[config.mk]
export PLATFORM = asap7
export DESIGN_NAME = rr_sel8x2_flat
export DESIGN_NICKNAME = d
export VERILOG_FILES = /design/src/rtl/rr_sel8x2_if.sv /design/src/rtl/rr_sel8x2.sv /design/src/flat_wrapper.sv
export SDC_FILE = /design/constraint.sdc
export NUM_CORES = 1
export LEC_CHECK = 0
export BUFFER_PORTS_ARGS = -buffer_cell BUFx2_ASAP7_75t_R
export CAP_MARGIN = 20
export CORE_MARGIN = 3
export CORE_UTILIZATION = 25
export CORNER = WC
export CTS_CLUSTER_DIAMETER = 8
export DETAILED_ROUTE_END_ITERATION = 12
export PLACE_DENSITY = 0.47
export SYNTH_ARGS = -nofsm -noshare
export SYNTH_HDL_FRONTEND = slang
export SYNTH_SLANG_ARGS = --single-unit
[constraint.sdc]
# times in ps, capacitances in fF
create_clock -name clk -period 1530 [get_ports clk]
set_clock_uncertainty 20 [all_clocks]
set_input_delay 76.5 -clock clk [delete_from_list [all_inputs] [get_ports clk]]
set_output_delay 76.5 -clock clk [all_outputs]
set_load 5 [all_outputs]
[src/rtl/rr_sel8x2_if.sv]
// ---------------------------------------------------------------------------
// rr_sel8x2_if
// Bundles the request vectors and registered select/grant outputs of the
// dual 8-way round-robin arbiter.
//
//   req0, req1         : per-channel request vectors (bit i = requestor i)
//   sel0, sel1         : registered 3-bit select indices to the dual 8:1 mux
//   gnt0, gnt1         : registered one-hot grants
//   gnt_vld0, gnt_vld1 : grant-active flags
//
// master : requestor side (drives req, observes grants)
// slave  : arbiter side (observes req, drives sel/gnt/gnt_vld)
// ---------------------------------------------------------------------------
interface rr_sel8x2_if;
  logic [7:0] req0;
  logic [7:0] req1;
  logic [2:0] sel0;
  logic [2:0] sel1;
  logic [7:0] gnt0;
  logic [7:0] gnt1;
  logic       gnt_vld0;
  logic       gnt_vld1;

  modport master (
    output req0, req1,
    input  sel0, sel1, gnt0, gnt1, gnt_vld0, gnt_vld1
  );

  modport slave (
    input  req0, req1,
    output sel0, sel1, gnt0, gnt1, gnt_vld0, gnt_vld1
  );
endinterface

[src/rtl/rr_sel8x2.sv]
// ---------------------------------------------------------------------------
// rr_sel8x2
// Dual independent 8-way round-robin arbiter producing the registered select
// pairs for a downstream dual 8:1 mux slice. Each channel grants one of eight
// requestors, holds that grant for at most MAX_HOLD consecutive cycles while
// the requestor keeps asking, then rotates. Selects hold their last value while
// idle so the mux output does not change between grants.
//
// rr_sel8x2_ch (one arbiter channel)
//   clk      in   core clock, rising edge
//   reset_n  in   synchronous active-low reset
//   req_i    in   8-bit request vector
//   sel_o    out  registered select index
//   gnt_o    out  registered one-hot grant
//   vld_o    out  grant active
//
// rr_sel8x2 (top)
//   clk      in   core clock, rising edge
//   reset_n  in   synchronous active-low reset
//   bus      slave modport of rr_sel8x2_if (req0/1 in; sel/gnt/gnt_vld 0/1 out)
//
// Parameters
//   MAX_HOLD : max consecutive cycles a grant may be held (1..256)
//   HCW      : hold-counter width, 2**HCW >= MAX_HOLD
// ---------------------------------------------------------------------------
module rr_sel8x2_ch #(
  parameter int MAX_HOLD = 4,
  parameter int HCW      = 8
) (
  input  logic       clk,
  input  logic       reset_n,
  input  logic [7:0] req_i,
  output logic [2:0] sel_o,
  output logic [7:0] gnt_o,
  output logic       vld_o
);

  typedef enum logic {
    ST_IDLE  = 1'b0,
    ST_GRANT = 1'b1
  } state_t;

  // hcnt counts completed extra cycles of the current grant; reaching this
  // value means the grant has lasted MAX_HOLD cycles.
  localparam logic [HCW-1:0] HOLD_LAST = HCW'(MAX_HOLD - 1);

  state_t         st_q,   st_d;
  logic [2:0]     ptr_q,  ptr_d;
  logic [HCW-1:0] hcnt_q, hcnt_d;
  logic [2:0]     sel_q,  sel_d;
  logic [7:0]     gnt_q,  gnt_d;
  logic           vld_q,  vld_d;

  logic [3:0]     pick;
  logic           hit;
  logic [2:0]     pidx;

  // Returns {found, index} of the first set request scanning ptr, ptr+1, ...
  // ptr+7 (mod 8). Scanning from the far end lets the nearest hit win.
  function automatic logic [3:0] pick_f(input logic [7:0] req,
                                        input logic [2:0] ptr);
    logic [3:0] res;
    logic [2:0] idx;
    res = 4'd0;
    for (int k = 7; k >= 0; k--) begin
      idx = ptr + 3'(k);
      if (req[idx]) res = {1'b1, idx};
    end
    return res;
  endfunction

  // The pointer is advanced past the current grant at grant start, so at the
  // end of a grant the holder is scanned last and only wins when alone.
  assign pick = pick_f(req_i, ptr_q);
  assign hit  = pick[3];
  assign pidx = pick[2:0];

  always_comb begin
    st_d   = st_q;
    ptr_d  = ptr_q;
    hcnt_d = hcnt_q;
    sel_d  = sel_q;
    gnt_d  = gnt_q;
    vld_d  = vld_q;

    unique case (st_q)
      ST_IDLE: begin
        gnt_d = 8'h00;
        vld_d = 1'b0;
        if (hit) begin
          st_d   = ST_GRANT;
          sel_d  = pidx;
          gnt_d  = 8'h01 << pidx;
          vld_d  = 1'b1;
          hcnt_d = '0;
          ptr_d  = pidx + 3'd1;
        end
      end

      ST_GRANT: begin
        if (req_i[sel_q] && (hcnt_q < HOLD_LAST)) begin
          hcnt_d = hcnt_q + 1'b1;
        end else if (hit) begin
          // Back-to-back handover, no idle bubble.
          sel_d  = pidx;
          gnt_d  = 8'h01 << pidx;
          vld_d  = 1'b1;
          hcnt_d = '0;
          ptr_d  = pidx + 3'd1;
        end else begin
          // sel keeps the last holder so the mux output stays put.
          st_d  = ST_IDLE;
          gnt_d = 8'h00;
          vld_d = 1'b0;
        end
      end

      default: begin
        st_d  = ST_IDLE;
        gnt_d = 8'h00;
        vld_d = 1'b0;
      end
    endcase
  end

  always_ff @(posedge clk) begin
    if (!reset_n) begin
      st_q   <= ST_IDLE;
      ptr_q  <= 3'd0;
      hcnt_q <= '0;
      sel_q  <= 3'd0;
      gnt_q  <= 8'h00;
      vld_q  <= 1'b0;
    end else begin
      st_q   <= st_d;
      ptr_q  <= ptr_d;
      hcnt_q <= hcnt_d;
      sel_q  <= sel_d;
      gnt_q  <= gnt_d;
      vld_q  <= vld_d;
    end
  end

  assign sel_o = sel_q;
  assign gnt_o = gnt_q;
  assign vld_o = vld_q;

endmodule

module rr_sel8x2 #(
  parameter int MAX_HOLD = 4,
  parameter int HCW      = 8
) (
  input logic        clk,
  input logic        reset_n,
  rr_sel8x2_if.slave bus
);

  // Two identical channels with no shared state.
  rr_sel8x2_ch #(
    .MAX_HOLD (MAX_HOLD),
    .HCW      (HCW)
  ) u_ch0 (
    .clk     (clk),
    .reset_n (reset_n),
    .req_i   (bus.req0),
    .sel_o   (bus.sel0),
    .gnt_o   (bus.gnt0),
    .vld_o   (bus.gnt_vld0)
  );

  rr_sel8x2_ch #(
    .MAX_HOLD (MAX_HOLD),
    .HCW      (HCW)
  ) u_ch1 (
    .clk     (clk),
    .reset_n (reset_n),
    .req_i   (bus.req1),
    .sel_o   (bus.sel1),
    .gnt_o   (bus.gnt1),
    .vld_o   (bus.gnt_vld1)
  );

endmodule

[src/flat_wrapper.sv]
// flat-port wrapper written by rule: the top's interface ports become plain ports
module rr_sel8x2_flat 
#(
  parameter int MAX_HOLD = 4,
  parameter int HCW      = 8
)
  (clk, reset_n, bus_req0, bus_req1, bus_sel0, bus_sel1, bus_gnt0, bus_gnt1, bus_gnt_vld0, bus_gnt_vld1);
  rr_sel8x2_if bus_i ();
  input logic clk;
  input logic reset_n;
  input wire logic [$bits(bus_i.req0)-1:0] bus_req0;
  input wire logic [$bits(bus_i.req1)-1:0] bus_req1;
  output wire logic [$bits(bus_i.sel0)-1:0] bus_sel0;
  output wire logic [$bits(bus_i.sel1)-1:0] bus_sel1;
  output wire logic [$bits(bus_i.gnt0)-1:0] bus_gnt0;
  output wire logic [$bits(bus_i.gnt1)-1:0] bus_gnt1;
  output wire logic [$bits(bus_i.gnt_vld0)-1:0] bus_gnt_vld0;
  output wire logic [$bits(bus_i.gnt_vld1)-1:0] bus_gnt_vld1;
  assign bus_i.req0 = bus_req0;
  assign bus_i.req1 = bus_req1;
  assign bus_sel0 = bus_i.sel0;
  assign bus_sel1 = bus_i.sel1;
  assign bus_gnt0 = bus_i.gnt0;
  assign bus_gnt1 = bus_i.gnt1;
  assign bus_gnt_vld0 = bus_i.gnt_vld0;
  assign bus_gnt_vld1 = bus_i.gnt_vld1;
  rr_sel8x2 #(.MAX_HOLD(MAX_HOLD), .HCW(HCW)) u_core (.clk(clk), .reset_n(reset_n), .bus(bus_i));
endmodule
==> Word-level counts from Yosys, hierarchy flattened <==
Cells that the tools add are included.
{ "classes": {"addsub": 18, "magnitude_cmp": 20, "n_eq_ne": 2, "shifts": 2, "muxes": 86, "n_bitwise": 2, "n_reduce_logical": 2} }
{ "ops": {"columns": ["cell", "count"], "rows": [
  ["$lt A3 B4 Y1 const B", 18],
  ["$mux W4", 16],
  ["$mux W8", 8],
  ["$pmux W8 S2", 4],
  ["$bmux W1 S3", 18],
  ["$add A3 B3 Y3 const B", 8],
  ["$mux W1", 24],
  ["$mux W3", 8],
  ["$pmux W3 S2", 4],
  ["$add A8 B1 Y8 const B", 2],
  ["$lt A8 B2 Y1 const B", 2],
  ["$shl A1 B3 Y8 const A", 2],
  ["$add A3 B1 Y3 const B", 4],
  ["$add A3 B2 Y3 const B", 4],
  ["$pmux W1 S2", 4],
  ["$ne A2 B2 Y1 const B", 2],
  ["$logic_and A1 B1 Y1", 2],
  ["$not A1 Y1", 2]
]} }
{ "totals": {"reg_bits": 48, "input_bits": 18, "output_inout_bits": 24, "wordCells": 144} }

==> Logic depth before layout (Yosys ltp) <==
Gate-level depths: netlist (run 1).
{ "depth": {"depth_word": 15, "ltp_mapped": 12, "ltp_nobuf": 9} }

==> By module <==
A second synthesis (run 1) with hierarchy kept.
{ "unflattened": {"cells_unflattened": 522, "hier_area_um2": 61.994} }
{ "by_module_without_submodules": {"columns": ["module", "n_inst", "cells_each", "area_each_um2", "seq_area_each_um2"], "rows": [
  ["rr_sel8x2_ch at u_core.u_ch1", 1, 259, 31.041, 6.998],
  ["rr_sel8x2_ch at u_core.u_ch0", 1, 263, 30.953, 6.998]
]} }

==> Worst setup path after synthesis (run 1) <==
No wires, ideal clock.
{ "synth_timing": {"kind": "flip-flop to flip-flop", "start": "register u_core.u_ch0.ptr_q[0]", "end": "register u_core.u_ch0.ptr_q[1]", "setup_time_ps": 7.9, "arrival_ps": 591.9, "t_required_ps": 1502.1, "slack_ps": 910.2, "path_stages_with_launch": 12, "path_buffers": 2, "synth_period_minus_slack_ps": 619.8, "cell_sequence": "DFFHQNx1 INVx2 BUFx4f OA211x2 OR3x1 AND2x4 OA211x2 AO21x1 OA31x2 XNOR2x1 OA211x2 BUFx6f"} }
{ "synth_via": {"elab_chain_cells": 15, "elab_cells_between_ends": 35, "classes_between": "add/sub: 8; mux: 27"} }
{ "synth_rtl": {"columns": ["item", "line_no", "source"], "rows": [
  ["from (decl)", "rr_sel8x2.sv:48", "logic [2:0] ptr_q, ptr_d;"],
  ["from (signal assigned)", "rr_sel8x2.sv:136", "ptr_q <= ptr_d;"],
  ["$add A3 B3 Y3", "rr_sel8x2.sv:66", "idx = ptr + 3'(k);"],
  ["$bmux W1 S3", "rr_sel8x2.sv:67", "if (req[idx]) res = {1'b1, idx};"],
  ["$mux W1 (implied by the code)", "rr_sel8x2.sv:67", null],
  ["$mux W4 (7 in a row)", "rr_sel8x2.sv:67", null],
  ["$mux W4 *", "rr_sel8x2.sv:67", null],
  ["$add A3 B1 Y3", "rr_sel8x2.sv:96, rr_sel8x2.sv:109", null],
  ["$mux W3 *", "rr_sel8x2.sv:90, rr_sel8x2.sv:103", null],
  ["$mux W3", "rr_sel8x2.sv:101", "if (req_i[sel_q] && (hcnt_q < HOLD_LAST)) begin"],
  ["$pmux W3 S2 *", "rr_sel8x2.sv:86", "unique case (st_q)"]
]} }
Mark *: on every way between the ends. The rest lies on a longest branch, timed or not. The select of a mux whose other input is x is not followed.
A chain may end at the register's enable or synchronous reset.

==> Final worst setup path (run 1) <==
{ "layout_timing": {"start": "register u_core.u_ch0.ptr_q[1]", "end": "register u_core.u_ch0.gnt_q[7], in the netlist u_core.u_ch0.gnt_o[7]"} }
{ "layout_via": {"elab_chain_cells": 15, "elab_cells_between_ends": 35, "classes_between": "add/sub: 7; shift: 1; mux: 27"} }
{ "layout_rtl": {"columns": ["item", "line_no", "source"], "rows": [
  ["$add A3 B3 Y3", "rr_sel8x2.sv:66", null],
  ["$bmux W1 S3", "rr_sel8x2.sv:67", null],
  ["$mux W1 (implied by the code)", "rr_sel8x2.sv:67", null],
  ["$mux W4 (7 in a row)", "rr_sel8x2.sv:67", null],
  ["$mux W4 *", "rr_sel8x2.sv:67", null],
  ["$shl A1 B3 Y8", "rr_sel8x2.sv:93, rr_sel8x2.sv:106", null],
  ["$mux W8 *", "rr_sel8x2.sv:90, rr_sel8x2.sv:103", null],
  ["$mux W8", "rr_sel8x2.sv:101", null],
  ["$pmux W8 S2 *", "rr_sel8x2.sv:86", null],
  ["to (signal assigned)", "rr_sel8x2.sv:139", "gnt_q <= gnt_d;"],
  ["to (decl)", "rr_sel8x2.sv:51", "logic [7:0] gnt_q, gnt_d;"]
]} }
Marked as above.

==> flow_summary_export.csv, run 1 <==
group,metric,value,unit
floorplan,start_util,26.0,%
finish,multi_input_area,37.1,um^2
setup_path,path_cells,"NAND2x1 > XNOR2x2 > OR3x1 > AND4x2 > AND5x2 > OR2x2 > NOR3x1 > AO32x1 > AND2x2",
sta,hold_viol_final,0,
sta,finalMaxSlewViolations,0,
setup_path,path_max_fanout,35,
finish,area_growth,6.70,%
worst_hold_path,min_path_type,"flop to flop",
clock_network,cts_tree,"done",
clock_network,cts_hold_buf,0,
setup_path,path_delay_family,"simple AND/OR/NAND/NOR gates",
global_routing,gr-total-overflow,0,
routing,drt-initial-drc-count,105,
global_routing,track_usage,3.44,%
setup_path,timing.rr.start,"u_core.u_ch0.ptr_q[1]",
clock_network,cts_buffers,5,
power,power.total,276,uW
sta,hold_ws,58.1,ps
worst_hold_path,min_from,"u_core.u_ch0.hcnt_q[3]",
setup_path,crit_type,"flop to flop",
global_routing,m2_usage,7.70,%
synthesis,synth_nets,492,
setup_path,start_kind,"flop",
routing,dr.pass1.iters,4,
global_routing,grt.busiest_layer,"M2",
setup_path,crit_buf_inv,0,
routing,via_count,4282,
synthesis,yosysWarnings,1,
global_routing,grt_max_degree,36,
sta,maxSlewHeadroom,26.5,%
sta,finalCritPeriodShare,48.7,%
global_routing,use_m4,1.51,%
clock_network,cts_sinks,48,
finish,antenna_cells,0,
finish,seq_area,14.0,um^2
floorplan,die_x,21.1,um
finish,nFillCells,1033,
sta,clock.fmax,1.34,GHz
clock_network,clockRootBuffer,"BUFx4",
synthesis,synth_cells,474,
synthesis,ys_seq_area_share,24.6,%
clock_network,clk_latency,86,ps
routing,route.detailed.drc,0,
finish,final_area,60.6,um^2
setup_path,end_kind,"flop",
global_routing,m3_usage,6.75,%
sta,finalSetupTns,0,ps
clock_network,cts_resized,0,
sta,setup_viol,0,
global_routing,grt_pass1_vias,3833,
place,numPortBuffers,41,
floorplan,num_io_pins,42,
routing,via_per_inst,7.15,
routing,drt-total-wl,1.28,mm
power,power_per_cell_area,4550,nW/um^2
setup_path,required,1596,ps
synthesis,ys_ff_latch,48,
clock_network,clkTransAtPathRegs,40,ps
routing,post_drt_wl_per_cell,2.14,um
sta,min_period,745,ps
synthesis,ys_types,42,
power,vdd_drop_max,1180,uV
floorplan,die_h,21.1,um
setup_path,slowest_stage,"DFFHQNx2",
synthesis,postSynthAreaPerCell,0.120,um^2
floorplan,fp.coreArea,219,um^2
clock_network,cts_buffer_depth,2,
place,dpl_cell_area,59.8,um^2
outcome,outcome,"completed",
clock_network,cts_setup_buffers,0,
setup_path,crit_start,"u_core.u_ch0.ptr_q[1]",
clock_network,h-tree-depth,2,
finish,drive_gt1_share,38.5,%
place,globalplace.congestion,0.541,
floorplan,die_area,444,um^2
sta,rsz0062_at_grt,"no",
setup_path,arrival,811,ps
power,p_leak,0.638,uW
flow_run,maxCapViolCount,0,
finish,num-nets-final,508,
synthesis,netlist_area,56.8,um^2
place,place_hpwl,1.04,mm
routing,ant_nets,0,
global_routing,grt_pass1_wl,1.99,mm
floorplan,rows,54,
setup_path,critPathMaxStageDelay,190,ps
sta,worst_pin_slew,235,ps
==> placed cells by master, fill, tap and decap left out, types with 3 or more instances in the layout <==
cell / instances
AND2x2: 19
AND3x1: 11
AND4x1: 13
AO21x1: 12
AO221x1: 3
AO32x1: 7
AOI211x1: 4
AOI21x1: 11
BUFx2: 43
BUFx4: 5
DFFHQNx1: 46
INVx1: 55
NAND2x1: 55
NOR2x1: 19
NOR3x1: 13
OA211x2: 50
OA21x2: 28
OA31x2: 4
OAI21x1: 4
OAI22x1: 5
OR2x2: 11
OR3x1: 36
XNOR2x2: 11
==> registers in the layout, indices dropped and copies added (netlist names) <==
name                 count
u_core.u_ch0.vld_o       1
u_core.u_ch0.st_q        1
u_core.u_ch1.ptr_q       3
u_core.u_ch1.vld_o       1
u_core.u_ch0.sel_o       3
u_core.u_ch1.sel_o       3
u_core.u_ch1.hcnt_q      8
u_core.u_ch1.gnt_o       8
u_core.u_ch0.ptr_q       3
u_core.u_ch0.gnt_o       8
u_core.u_ch1.st_q        1
u_core.u_ch0.hcnt_q      8
==> layer usage <==
metal	routed length [um]	up-vias	part of all wire (%)
M1	-	1693	-
M2	518	2349	41
M3	605	209	47
M4	119	31	9.3
M5	36	0	2.8
M6	0	0	0
M7	0	-	0
==> logic make-up after synthesis <==
logic type | after synthesis | synth area share, %
xor gates and xnor gates | 14 | 3.98
DFF | 48 | 24.6
and+or+nand+nor | 186 | 31.7
buffers and inverters | 89 | 10.1
AOI/OAI and AO/OA | 137 | 29.5
==> power by group <==
part / internal [uW] / switching (uW) / total, uW
clock: 7.49 / 9.29 / 16.8
sequential: 42.0 / 11.7 / 53.8
combinational: 97.2 / 107 / 205
total: 147 / 128 / 276
==> cell usage after synthesis, drive strengths merged <==
master / instances / area, um^2
INV: 56 / 2.46
NOR3: 13 / 2.08
AO211: 2 / 0.467
OA222: 1 / 0.175
AO32: 7 / 0.816
BUF: 33 / 3.30
AO31: 2 / 0.467
AOI22: 1 / 0.146
OA31: 4 / 0.875
XNOR2: 12 / 1.94
AND2: 21 / 1.95
OA211: 50 / 5.83
NAND3: 2 / 0.321
AOI221: 1 / 0.204
NAND2: 56 / 4.96
AND5: 3 / 0.525
AO221: 3 / 0.437
AOI21: 11 / 1.28
OR2: 11 / 0.962
NOR2: 19 / 1.66
DFFHQN: 48 / 14.0
OA22: 1 / 0.146
OAI21: 4 / 0.467
OAI22: 5 / 0.729
AND4: 14 / 1.44
AND3: 11 / 0.962
OR3: 36 / 3.15
OA21: 28 / 2.86
XOR2: 2 / 0.321
AO22: 1 / 0.131
AO21: 12 / 1.05
AOI211: 4 / 0.700
==> worst paths after layout <==
check,to,slack [ps],depth (start not counted)
worst max-delay path,u_core.u_ch0.gnt_o[7],785,9
worst min-delay path,u_core.u_ch0.hcnt_q[3],58,1
worst max register to register,u_core.u_ch0.gnt_o[7],785,9
worst min register to register,u_core.u_ch0.hcnt_q[3],58,1
==> final cells by class <==
cell class                      count  share of cell area [%]
Timing Repair Buffer               42                    5.05
Tap cell                          108                    5.19
Clock inverter                      1                   0.120
Multi-Input combinational cell    337                    61.1
Inverter                           56                    4.06
Clock buffer                        7                    1.30
Sequential cell                    48                    23.1
==> metrics by stage <==
step / setup WS [ps] / utilization (%) / cells
floorplan: 910 / - / 474
global placement: 791 / 27.3 / 591
detailed placement: 790 / 27.3 / 591
CTS: 788 / 27.7 / 599
global route: 760 / 27.7 / 599
finish: 785 / 27.7 / 599
==> worst register-to-register path, stage delays in order (launching register included) <==
cell      delay (ps)
DFFHQNx2         190
NAND2x1           73
XNOR2x2           65
OR3x1             52
AND4x2            70
AND5x2            72
OR2x2             73
NOR3x1            48
AO32x1            54
AND2x2            30
Power figures use the tool's default switching activity.
==> run 2: changes to the inputs <==
--- a/config.mk
+++ b/config.mk
@@ -5,6 +5,7 @@
 export SDC_FILE = /design/constraint.sdc
 export NUM_CORES = 1
 export LEC_CHECK = 0
+export ABC_AREA = 1
 export BUFFER_PORTS_ARGS = -buffer_cell BUFx2_ASAP7_75t_R
 export CAP_MARGIN = 20
 export CORE_MARGIN = 3
@@ -12,7 +13,7 @@
 export CORNER = WC
 export CTS_CLUSTER_DIAMETER = 8
 export DETAILED_ROUTE_END_ITERATION = 12
-export PLACE_DENSITY = 0.47
+export PLACE_DENSITY = 0.49
 export SYNTH_ARGS = -nofsm -noshare
 export SYNTH_HDL_FRONTEND = slang
 export SYNTH_SLANG_ARGS = --single-unit
==> constraint.sdc (replaced) <==
# times in ps, capacitances in fF
create_clock -name clk -period 630 [get_ports clk]
set_clock_uncertainty 20 [all_clocks]
set_input_delay 31.5 -clock clk [delete_from_list [all_inputs] [get_ports clk]]
set_output_delay 31.5 -clock clk [all_outputs]
set_load 5 [all_outputs]
==> flow_summary_export.csv, run 2 <==
group,metric,value,unit
global_routing,track_usage,3.32,%
synthesis,yosysWarnings,1,
global_routing,grt_pass1_vias,4150,
floorplan,rows,56,
synthesis,yosysTopAreaCellShare,23.0,%
clock_network,cts_sinks,48,
sta,worst_pin_slew,213,ps
synthesis,synth_nets,569,
place,dpl_cell_area,66.9,um^2
synthesis,yosysTopAreaCell,"DFFHQNx1",
finish,final_area,71.8,um^2
routing,via_per_inst,5.83,
synthesis,synth_simple_gate_area_share,37.7,%
synthesis,synth_xor_area_share,2.11,%
setup_path,path_delay_family,"simple AND/OR/NAND/NOR gates",
clock_network,clkTransAtPathRegs,45,ps
setup_path,slowest_stage,"DFFHQNx1",
place,place_hpwl,1.11,mm
synthesis,yosys-top-cells-count,"105 x NAND2x1, 81 x INVx1, 62 x NOR2x1",
floorplan,die_h,21.6,um
place,globalplace.congestion,0.533,
setup_path,start_kind,"flop",
synthesis,synth_most_common_cell,"NAND2x1",
floorplan,start_util,25.8,%
synthesis,postSynthAreaPerCell,0.110,um^2
finish,num-nets-final,658,
sta,hold_viol_final,0,
global_routing,gr-total-overflow,0,
routing,route.detailed.drc,0,
finish,area_growth,18.1,%
global_routing,grt_max_degree,26,
routing,ant_nets,0,
place,numPortBuffers,41,
setup_path,critPathMaxStageDelay,104,ps
global_routing,grt_pass1_wl,2.03,mm
routing,drt-total-wl,1.30,mm
sta,maxSlewHeadroom,33.5,%
sta,finalMaxSlewViolations,0,
worst_hold_path,min_delay_path_depth,3,
finish,drive_gt1_share,33.2,%
sta,setup_ws,17.5,ps
place,dp_slack,3.66,ps
routing,dr.pass1.iters,3,
floorplan,num_io_pins,42,
sta,setup_viol,0,
synthesis,synth_cells,551,
synthesis,ys_seq_area_share,23.0,%
setup_path,path_cells,"BUFx6f > BUFx12f > BUFx2 > AND2x2 > OAI21x1 > AND2x2 > NOR2x2 > NOR2x2 > AND5x1 > NAND2x2 > NAND2x2 > INVx2 > NAND2x1 > AND3x1",
setup_path,required,679,ps
clock_network,clockRootBuffer,"BUFx4",
finish,layout_commonest_cell,"NAND2x1",
routing,via_count,4392,
synthesis,synth.area.top_cells,"DFFHQNx1 23%, NAND2x1 15%, AOI21x1 12%",
clock_network,cts_buffers,5,
sta,clock.fmax,1.63,GHz
clock_network,cts_buffer_depth,2,
floorplan,die_area,466,um^2
setup_path,path_max_fanout,7,
synthesis,synth_comb_area_leader,"simple AND/OR/NAND/NOR gates",
synthesis,netlist_area,60.8,um^2
outcome,outcome,"completed",
synthesis,yosys.area_share.adder,0,%
flow_run,maxCapViolCount,0,
routing,post_drt_wl_per_cell,1.72,um
synthesis,synth-compound-area-share,27.3,%
floorplan,die_x,21.6,um
clock_network,clk_latency,85,ps
finish,nFillCells,1125,
synthesis,ys_types,36,
setup_path,crit_type,"flop to flop",
finish,antenna_cells,0,
synthesis,synth_async_sr_flop_share,0,%
sta,rsz0062_at_grt,"yes",
setup_path,end_kind,"flop",
setup_path,arrival,662,ps
setup_path,reg2reg_depth,14,
floorplan,fp.coreArea,235,um^2
clock_network,cts_tree,"done",
synthesis,ys.flop_type,"DFFHQNx1",
routing,drt-initial-drc-count,52,
synthesis,ys_ff_latch,48,
worst_hold_path,min_path_type,"input pin to flop",
finish,layout_common_cells,"104 x NAND2x1, 82 x BUFx2, 74 x INVx1",
sta,min_period,612,ps
setup_path,path_depth,14,
clock_network,h-tree-depth,2,
sta,hold_ws,14.9,ps
sta,finalCritPeriodShare,97.2,%
setup_path,crit_buf_inv,4,
run 2: repair_timing:
item / 4_1_cts / 5_1_grt
hold buffers: 1 / 0
gates resized for setup: 1 / 25
endpoints found under the setup margin: 3 / 20
cloned: 0 / 1
setup buffers: 0 / 34
endpoints found under the hold margin: 6 / 0
pin swaps: 0 / 41
run 2: worst register-to-register path, delay by kind of cell (launching register included):
kind	cells	stage delay [ps]
AOI/OAI and AO/OA	1	24
buffers and inverters	4	135
DFF	1	103
and+or+nand+nor	9	315
run 2: final cells by class:
cell class	count	area, um^2	area share, %
clock buffers	6	0.948	1.32
clock inverters	2	0.190	0.264
inverters	91	4.33	6.03
multi-input cells	398	41.3	57.5
flip-flops and latches	48	14.0	19.5
well taps	112	3.27	4.55
repair buffers	96	7.79	10.8
run 2: cell families (layout without fill, tap and decap cells):
kind of cell              Yosys count  count (layout)
xor gates and xnor gates            8               8
buffers and inverters             105             195
DFF                                48              48
and+or+nand+nor                   241             241
AOI/OAI and AO/OA                 149             149
run 2: metal layers:
| metal | track usage (%) | up-vias | wire length [um] |
|---|---|---|---|
| M5 | 0.813 | 0 | 32 |
| M3 | 7.30 | 113 | 679 |
| M1 | - | 1915 | - |
| M6 | 0 | 0 | 0 |
| M2 | 6.92 | 2338 | 518 |
| M7 | 0 | - | 0 |
| M4 | 0.853 | 26 | 68 |
run 2: worst paths after layout:
path,start,endpoint,slack [ps]
hold / removal,reset_n,u_core.u_ch0.sel_o[0],15
setup reg to reg,u_core.u_ch0.ptr_q[0],u_core.u_ch0.sel_o[0],18
hold reg to reg,u_core.u_ch0.hcnt_q[5],u_core.u_ch0.hcnt_q[5],59
setup / recovery,u_core.u_ch0.ptr_q[0],u_core.u_ch0.sel_o[0],18
run 2: per-stage QoR:
step           setup TNS [ps]  instances  util [%]
2_1_floorplan               0        551         -
3_3_place_gp                0        709      28.4
3_5_place_dp                0        709      28.4
4_1_cts                     0        718      29.0
5_1_grt                 -21.1        753      30.5
6_report                    0        753      30.5
Power of run 2 is not shown: default switching activity piles up to over one toggle a cycle in this logic, so the estimate is an artifact.
==> run 3: changes to the inputs <==
--- a/config.mk
+++ b/config.mk
@@ -6,8 +6,8 @@
 export NUM_CORES = 1
 export LEC_CHECK = 0
 export ABC_AREA = 1
-export BUFFER_PORTS_ARGS = -buffer_cell BUFx2_ASAP7_75t_R
-export CAP_MARGIN = 20
+export BUFFER_PORTS_ARGS = -buffer_cell BUFx4_ASAP7_75t_R
+export CAP_MARGIN = 25
 export CORE_MARGIN = 3
 export CORE_UTILIZATION = 25
 export CORNER = WC
==> flow_summary_export.csv, run 3 (same netlist as run 2, synthesis figures left out) <==
group,metric,value,unit
finish,multi_input_area,40.8,um^2
routing,drt-initial-drc-count,80,
sta,finalMaxSlewViolations,0,
routing,ant_nets,0,
sta,setup_viol,0,
setup_path,path_max_fanout,8,
floorplan,die_h,21.6,um
floorplan,rows,56,
floorplan,start_util,25.8,%
global_routing,grt_pass1_wl,2.07,mm
place,place_hpwl,1.11,mm
setup_path,arrival,653,ps
place,dpl_cell_area,68.1,um^2
global_routing,grt_max_degree,26,
floorplan,die_area,466,um^2
clock_network,cts_sinks,48,
sta,hold_ws,8.27,ps
clock_network,h-tree-depth,2,
floorplan,num_io_pins,42,
global_routing,grt_pass1_vias,4199,
routing,via_per_inst,5.83,
finish,layout_common_cells,"105 x NAND2x1, 80 x INVx1, 61 x AOI21x1, 61 x NOR2x1, 48 x DFFHQNx1",
sta,hold_viol_final,0,
place,numPortBuffers,41,
setup_path,end_kind,"flop",
finish,antenna_cells,0,
clock_network,clockRootBuffer,"BUFx4",
global_routing,gr-total-overflow,0,
clock_network,cts_buffer_depth,2,
routing,dr.pass1.iters,2,
routing,via_count,4270,
clock_network,cts_buffers,5,
finish,drive_gt1_share,28.7,%
routing,drt-total-wl,1.28,mm
global_routing,track_usage,3.37,%
finish,num-nets-final,637,
sta,clock.fmax,1.66,GHz
setup_path,slowest_stage,"DFFHQNx1",
finish,nFillCells,1092,
setup_path,crit_buf_inv,4,
finish,area_growth,15.8,%
clock_network,clkTransAtPathRegs,46,ps
sta,finalCritPeriodShare,95.8,%
clock_network,cts_tree,"done",
setup_path,cp_common_cell,"NAND2x2",
setup_path,start_kind,"flop",
setup_path,required,680,ps
sta,maxSlewHeadroom,32.9,%
finish,final_area,70.4,um^2
outcome,outcome,"completed",
routing,post_drt_wl_per_cell,1.75,um
sta,min_period,604,ps
setup_path,critPathMaxStageDelay,87,ps
floorplan,die_x,21.6,um
routing,route.detailed.drc,0,
worst_hold_path,min_path_type,"input pin to flop",
clock_network,clk_latency,86,ps
setup_path,path_cells,"BUFx6f > XNOR2x2 > INVx5 > NAND2x1 > AO21x1 > NAND2x2 > INVx1 > AND3x1 > NAND2x2 > NAND2x2 > INVx3 > NAND2x2 > AND3x2",
setup_path,crit_type,"flop to flop",
flow_run,maxCapViolCount,0,
finish,seq_area,14.0,um^2
sta,worst_pin_slew,215,ps
place,globalplace.congestion,0.537,
floorplan,fp.coreArea,235,um^2
setup_path,path_delay_family,"simple AND/OR/NAND/NOR gates",
finish,layout_commonest_cell,"NAND2x1",
[run 3: layout make-up]
class	count	area share (%)
Timing Repair Buffer	75	10.3
Inverter	91	6.03
Multi-Input combinational cell	398	58.0
Clock buffer	5	0.725
Sequential cell	48	19.9
Tap cell	112	4.64
Clock inverter	3	0.394
[run 3: path summary, 6_finish.rpt]
kind | startpoint | to | slack [ps] | cells past startpoint
hold reg to reg | u_core.u_ch0.hcnt_q[5] | u_core.u_ch0.hcnt_q[5] | 59 | 1
setup reg to reg | u_core.u_ch1.ptr_q[0] | u_core.u_ch1.ptr_q[0] | 26 | 13
setup / recovery | u_core.u_ch1.ptr_q[0] | u_core.u_ch1.ptr_q[0] | 26 | 13
hold / removal | reset_n | u_core.u_ch0.sel_o[0] | 8 | 3
[run 3: layer usage]
metal | routed length (um) | share of wire (%) | GRT usage, %
M2 | 519 | 40 | 7.19
M4 | 75 | 5.9 | 0.895
M3 | 664 | 52 | 7.32
M6 | 0 | 0 | 0
M5 | 23 | 1.8 | 0.761
M7 | 0 | 0 | 0
[run 3: worst min-delay path: stages]
cell and delay (ps):
BUFx2 23, BUFx4 53, AND3x1 32
[run 3: what timing repair did]
item | in CTS | in global routing
hold endpoints to repair | 7 | 0
resized for setup | 0 | 4
hold buffers | 1 | 0
setup buffers | 0 | 15
setup endpoints to repair | 0 | 17
[run 3: through the flow]
step	setup TNS [ps]	setup WS [ps]	util, %	std cells
2_1_floorplan	0	42.4	-	551
3_3_place_gp	0	11.8	28.9	708
3_5_place_dp	0	11.2	28.9	708
4_1_cts	0	9.69	29.3	717
5_1_grt	-0.0591	-0.0591	29.9	732
6_report	0	26.4	29.9	732
Power of run 3 is left out for the same reason.
